## src/rtl/div_pkg.sv

```systemverilog
// Shared types and constants for the sequential restoring divider.
package div_pkg;

    localparam int unsigned DIV_W = 4;

    typedef enum logic [1:0] {
        IDLE = 2'd0,
        RUN  = 2'd1,
        DONE = 2'd2
    } div_state_t;

endpackage

```

## src/rtl/cond_sub.sv

```systemverilog
// Combinational (W+1)-bit trial subtractor; borrow is the sign of the difference.
module cond_sub #(
    parameter int unsigned W = 4
) (
    input  logic [W:0]   a,
    input  logic [W-1:0] b,
    output logic [W-1:0] diff,
    output logic         borrow
);

    assign {borrow, diff} = a - {1'b0, b};

endmodule

```

## src/rtl/seq_divider.sv

```systemverilog
// Iterative restoring unsigned divider: one quotient bit per clock, start/busy/done handshake.
module seq_divider
    import div_pkg::*;
#(
    parameter int unsigned N = DIV_W
) (
    input  logic         clk,
    input  logic         rst_n,
    input  logic         start,
    input  logic [N-1:0] dividend,
    input  logic [N-1:0] divisor,
    output logic         busy,
    output logic         done,
    output logic [N-1:0] quotient,
    output logic [N-1:0] remainder,
    output logic         div_by_zero
);

    localparam int unsigned CW = $clog2(N);

    div_state_t    state_q, state_d;
    logic [N-1:0]  rem_q;
    logic [N-1:0]  sr_q;
    logic [N-1:0]  dvs_q;
    logic [CW-1:0] cnt_q;

    logic          load, step, last;
    logic [N:0]    shifted;
    logic [N-1:0]  trial;
    logic          borrow;
    logic [N-1:0]  rem_nxt;
    logic [N-1:0]  sr_nxt;

    // Working remainder stays below 2^N (below the divisor, or the dividend when dividing by 0),
    // so only the shifted-in word needs the extra trial bit.
    assign shifted = {rem_q, sr_q[N-1]};

    cond_sub #(.W(N)) u_cond_sub (
        .a      (shifted),
        .b      (dvs_q),
        .diff   (trial),
        .borrow (borrow)
    );

    assign rem_nxt = borrow ? shifted[N-1:0] : trial;
    assign sr_nxt  = {sr_q[N-2:0], ~borrow};

    assign busy = (state_q == RUN);
    assign done = (state_q == DONE);

    // State register
    always_ff @(posedge clk or negedge rst_n) begin
        if (!rst_n) begin
            state_q <= IDLE;
        end else begin
            state_q <= state_d;
        end
    end

    // Next-state and datapath control
    always_comb begin
        state_d = state_q;
        load    = 1'b0;
        step    = 1'b0;
        last    = 1'b0;
        case (state_q)
            IDLE: begin
                if (start) begin
                    state_d = RUN;
                    load    = 1'b1;
                end
            end
            RUN: begin
                step = 1'b1;
                if (cnt_q == '0) begin
                    last    = 1'b1;
                    state_d = DONE;
                end
            end
            DONE: begin
                if (start) begin
                    state_d = RUN;
                    load    = 1'b1;
                end else begin
                    state_d = IDLE;
                end
            end
            default: state_d = IDLE;
        endcase
    end

    // Working registers and published results
    always_ff @(posedge clk or negedge rst_n) begin
        if (!rst_n) begin
            rem_q       <= '0;
            sr_q        <= '0;
            dvs_q       <= '0;
            cnt_q       <= '0;
            quotient    <= '0;
            remainder   <= '0;
            div_by_zero <= 1'b0;
        end else if (load) begin
            dvs_q       <= divisor;
            sr_q        <= dividend;
            rem_q       <= '0;
            cnt_q       <= CW'(N - 1);
            div_by_zero <= 1'b0;
        end else if (step) begin
            rem_q <= rem_nxt;
            sr_q  <= sr_nxt;
            cnt_q <= cnt_q - CW'(1);
            if (last) begin
                quotient    <= sr_nxt;
                remainder   <= rem_nxt;
                div_by_zero <= (dvs_q == '0);
            end
        end
    end

endmodule

```

## config.mk

```make
export PLATFORM = ihp-sg13g2
export DESIGN_NAME = seq_divider
export DESIGN_NICKNAME = d
export VERILOG_FILES = /design/src/rtl/div_pkg.sv /design/src/rtl/cond_sub.sv /design/src/rtl/seq_divider.sv
export SDC_FILE = /design/constraint.sdc
export NUM_CORES = 1
export LEC_CHECK = 0
export BUFFER_PORTS_ARGS = -buffer_cell sg13g2_buf_2
export CORE_MARGIN = 20
export CORE_UTILIZATION = 40
export CTS_CLUSTER_DIAMETER = 100
export DETAILED_ROUTE_END_ITERATION = 12
export RECOVER_POWER = 50
export SYNTH_ARGS = -nofsm -noshare
export SYNTH_HDL_FRONTEND = slang
export SYNTH_HIERARCHICAL = 1
export SYNTH_SLANG_ARGS = --single-unit
```

## constraint.sdc

```tcl
create_clock -name clk -period 1.3 [get_ports clk]
set_input_delay 0.26 -clock clk [delete_from_list [all_inputs] [get_ports clk]]
set_output_delay 0.26 -clock clk [all_outputs]
set_load 0.05 [all_outputs]
```

Word level (Yosys, flattened, before mapping)
Index checks and enable logic that the tools add are counted.
{"block": "totals", "out_inout_bits": 11, "ff_bits": 25, "wordCells": 44, "input_bits": 11}
{"block": "classes", "bitwise_logic": 2, "mux": 19, "n_reduce_logical": 9, "n_eq_ne": 4, "n_addsub": 2}
{"cell": "$mux 4", "count": 5}
{"cell": "$mux 1", "count": 9}
{"cell": "$mux 2", "count": 4}
{"cell": "$pmux 2 s3", "count": 1}
{"cell": "$sub 5x4->5", "count": 1}
{"cell": "$logic_not 2->1", "count": 2}
{"cell": "$logic_not 4->1", "count": 1}
{"cell": "$reduce_and 2->1", "count": 2}
{"cell": "$reduce_bool 2->1", "count": 2}
{"cell": "$reduce_and 3->1", "count": 1}
{"cell": "$eq 2x1->1 const B", "count": 1}
{"cell": "$eq 2x2->1 const B", "count": 1}
{"cell": "$ne 2x1->1 const B", "count": 1}
{"cell": "$ne 2x2->1 const B", "count": 1}
{"cell": "$not 1->1", "count": 2}
{"cell": "$reduce_or 2->1", "count": 1}
{"cell": "$sub 2x1->2 const B", "count": 1}

Longest topological paths before layout
{"block": "logic_depth", "depth_word": 6, "ltp_mapped": 8, "ltp_nobuf": 8}

By module
Netlist, hierarchy kept.
{"module": "seq_divider", "area_per_inst_um2": 1946.7, "cells_each": 90, "seq_area_each_um2": 1224.7, "instances": 1}
{"module": "cond_sub", "area_per_inst_um2": 259.5, "cells_each": 22, "seq_area_each_um2": 0.0, "instances": 1}

Worst setup path before layout
Ideal clock, no wire load.
{"block": "synth_timing", "path_kind": "flip-flop to flip-flop", "from": "reg dvs_q[0]", "to": "reg remainder[1]", "required_time_ps": 1177, "arrival_ps": 1130, "n_path_buf": 0, "path_slack_ps": 47, "stages_incl_launch_ff": 8, "synth_period_minus_slack_ps": 1253, "setup_ps": 123, "cell_sequence": "dfrbpq_1 > nor2b_2 > nand2b_1 > a221oi_1 > nor3_2 > xor2_1 > mux2_1 > mux2_1"}
{"block": "synth_via", "elab_chain_len": 2}
{"element": "start: declaration", "line_no": "seq_divider.sv:24", "source": "logic [N-1:0] dvs_q;"}
{"element": "start signal: assignment", "line_no": "seq_divider.sv:103", "source": "dvs_q <= divisor;"}
{"element": "$sub 5x4->5", "line_no": "cond_sub.sv:11", "source": "assign {borrow, diff} = a - {1'b0, b};"}
{"element": "named net borrow", "line_no": "seq_divider.sv:30", "source": "logic borrow;"}
{"element": "$mux 4", "line_no": "seq_divider.sv:45", "source": "assign rem_nxt = borrow ? shifted[N-1:0] : trial;"}
{"element": "end signal: assignment", "line_no": "seq_divider.sv:114", "source": "remainder <= rem_nxt;"}
{"element": "end: declaration", "line_no": "seq_divider.sv:15", "source": "output logic [N-1:0] remainder,"}
The timed path passes the listed nets, and every way through them passes these cells.
A chain may end at the register's enable or synchronous reset.

Final worst setup path
{"block": "layout_timing", "from": "reg dvs_q[0]", "to": "reg remainder[2]"}
Same word-level chain as after synthesis.

==> flow_metrics.env <==
export IMPL_grt_pass1_wl_mm=6.41
export IMPL_fin_area_mm2=0.00259
export IMPL_critPathMaxFanout=5
export IMPL_cts_sinks=25
export IMPL_synth_cell_types=27
export IMPL_post_synth_cell_area_avg_um2=19.7
export IMPL_instances_no_fill=156
export IMPL_ys_top_cells_by_area="dfrbpq_1 (56%), mux2_1 (12%), o21ai_1 (4.9%)"
export IMPL_reg2reg_slack_ps=10
export IMPL_final_hold_violation_count=0
export IMPL_antenna_found_initial=0
export IMPL_viasPerCell=5.86
export IMPL_max_stage_delay_ps=190
export IMPL_clkTransAtPathRegs_ps=50
export IMPL_max_freq_mhz=777
export IMPL_die_h_um=114
export IMPL_synth_largest_area_cell="dfrbpq_1"
export IMPL_relSlewSlack_pct=89.3
export IMPL_power_leakage_nw=164
export IMPL_path_class="reg2reg"
export IMPL_drv_cap=0
export IMPL_cts_root_buffer="buf_4"
export IMPL_ir_drop_mv=10.4
export IMPL_cts_htree_levels=2
export IMPL_fin_hold_ws_ps=251
export IMPL_grt_total_usage_pct=4.68
export IMPL_path_delay_family="simple AND/OR/NAND/NOR gates"
export IMPL_avgRoutedWirePerCell_um=25.8
export IMPL_crit_slowest_cell="dfrbpq_1"
export IMPL_postSynthCellCount=112
export IMPL_placed_cells=145
export IMPL_top_usage_layer="Metal2"
export IMPL_status="finished, final reports clean"
export IMPL_ioPinCount=22
export IMPL_power_mw=3.73
export IMPL_fin_crit_sh_pct=99.0
export IMPL_cts_hold_buffers=0
export IMPL_wl_metal2_mm=2.33
export IMPL_ys_warn_count=4
export IMPL_dp_hpwl_mm=3.11
export IMPL_gr_total_overflow=0
export IMPL_grt_max_degree=9
export IMPL_cts_tree="built"
export IMPL_rsz0062_at_grt="true"
export IMPL_hold_path_class="in2reg"
export IMPL_globalplace_congestion=0.484
export IMPL_yosysSeqAreaShare_pct=55.5
export IMPL_nFillCells=303
export IMPL_worstPathCellList="nor2b_2 -> nor2b_2 -> a221oi_1 -> nor3_2 -> xor2_1 -> buf_2 -> mux2_1 -> mux2_1"
export IMPL_coreArea_mm2=0.00503
export IMPL_rows=18
export IMPL_r2r_cells=8
export IMPL_first_pass_iters=4
export IMPL_wl_metal3_mm=1.66
export IMPL_drv_slew=0
export IMPL_synth_flop_cell="dfrbpq_1"
export IMPL_cp_start_kind="register"
export IMPL_drive_gt1_share_pct=23.1
export IMPL_muxShareOfSynthArea_pct=12.3
export IMPL_finish_utilization_pct=51.4
export IMPL_cts_buffer_depth=2
export IMPL_wirelength_mm=4.03
export IMPL_cts_buffers=5
export IMPL_tightest_slew_ps=268
export IMPL_global_route_usage_metal3_pct=6.73
export IMPL_wl_metal4_um=41
export IMPL_holdPathStages=2
export IMPL_cp_depth=8
export IMPL_grt_pass1_vias=994
export IMPL_insertion_delay_ps=200
export IMPL_synth_simple_area_share_pct=12.8
export IMPL_post_dp_cell_area_mm2=0.00247
export IMPL_synth_xor_xnor_area_share_pct=4.61
export IMPL_setup_violations_final=0
export IMPL_path_buf_inv=1
export IMPL_ys_top_cells_by_count="dfrbpq_1 (25), mux2_1 (15), o21ai_1 (12), inv_1 (11)"
export IMPL_synth_cell_area_mm2=0.00221
export IMPL_area_growth_pct=17.2
export IMPL_skew_ps=3.77
export IMPL_synth_fp_nets=123
export IMPL_drtIter0Drc=44
export IMPL_gr_usage_metal2_pct=12.8
export IMPL_drtAntennaViolNets=0
export IMPL_synth_compound_area_share_pct=9.78
export IMPL_min_period_ps=1290
export IMPL_synth_most_common_cell="dfrbpq_1"
export IMPL_drv_fanout=0
export IMPL_nWellTaps=0
export IMPL_initial_core_util_pct=43.9
export IMPL_ys_ff_latch=25
export IMPL_cp_end_kind="register"
export IMPL_yosysTopAreaCellShare_pct=55.5
export IMPL_route_vias_total=914
export IMPL_use_metal4_pct=0
export IMPL_numPortBuffers=21
export IMPL_arrival_ps=1370
export IMPL_drcViolationCount=0
export IMPL_p_per_area_mw_per_mm2=1440
export IMPL_required_ps=1380
export IMPL_synth_comb_area_leader="simple AND/OR/NAND/NOR gates"
export IMPL_fp_dieW_um=114
export IMPL_die_area_mm2=0.0131
export IMPL_nets=166
export IMPL_antennaDiodeCount=0
[flip-flops by register name, summed over array words and instances (netlist names)]
signal       count
sr_q             4
cnt_q            2
dvs_q            4
rem_q            4
quotient         4
remainder        4
state_q          2
div_by_zero      1
[area by class of cell]
| cell class | instances | area (um^2) | area share (%) |
|---|---|---|---|
| sequential | 25 | 1220 | 47.4 |
| multi-input combinational | 73 | 878 | 34.0 |
| timing repair buffer | 38 | 316 | 12.2 |
| inverter | 12 | 78.0 | 3.02 |
| clock buffer | 5 | 72.6 | 2.81 |
| clock inverter | 3 | 16.3 | 0.632 |
[worst register-to-register path, stage by stage (launching register included)]
cell and delay, ps:
dfrbpq_1 190, nor2b_2 130, nor2b_2 140, a221oi_1 60, nor3_2 100, xor2_1 120
buf_2 120, mux2_1 180, mux2_1 130
[routing by layer]
layer   vias up  part of all wire (%)
Metal5        -                     0
Metal1      486                     -
Metal4        0                   1.0
Metal3       15                    41
Metal2      413                    58
[where the power goes]
part           internal, mW  switching [mW]  total [mW]
registers              1.56           0.149        1.71
clock network         0.149           0.169       0.319
logic                 0.755           0.948        1.70
total                  2.46            1.27        3.73
[placed cells by master, fill, tap and decap left out, types with 2 or more instances in the layout]
master,n
nor2b_2,3
dfrbpq_1,25
buf_2,22
xnor2_1,3
a22oi_1,4
nor2_1,2
a21oi_1,3
nand3_1,2
inv_1,14
xor2_1,4
o21ai_1,12
nor2b_1,2
nand2_1,5
mux2_1,15
buf_1,16
and2_1,2
buf_4,5
nand2b_1,5
or2_1,2
[repair_timing]
item | CTS | global route
endpoints found under the setup margin | 9 | 8
resized for setup | 0 | 2
setup buffers | 1 | 2
pin swaps | 2 | 1
[through the flow]
stage	worst slack [ps]	setup TNS (ps)
floorplan	46.7	0
global placement	-2.18	-2.18
detailed placement	-62.5	-306
CTS	9.29	0
global route	-70.3	-286
finish	12.7	0
[kinds of logic (layout without fill, tap and decap cells)]
| family | after synthesis | in the layout |
|---|---|---|
| AOI/OAI and AO/OA | 22 | 22 |
| xor gates and xnor gates | 7 | 7 |
| buffers and inverters | 14 | 58 |
| DFF | 25 | 25 |
| muxes | 15 | 15 |
| and+or+nand+nor | 29 | 29 |
[worst paths after layout]
path                              start            to
min                          divisor[1]      dvs_q[1]
max in group asynchronous         rst_n  remainder[2]
min in group asynchronous         rst_n   quotient[2]
max reg2reg                    dvs_q[0]  remainder[2]
max                            dvs_q[0]  remainder[2]
min reg2reg                remainder[3]  remainder[3]
Power figures use the tool's default switching activity.
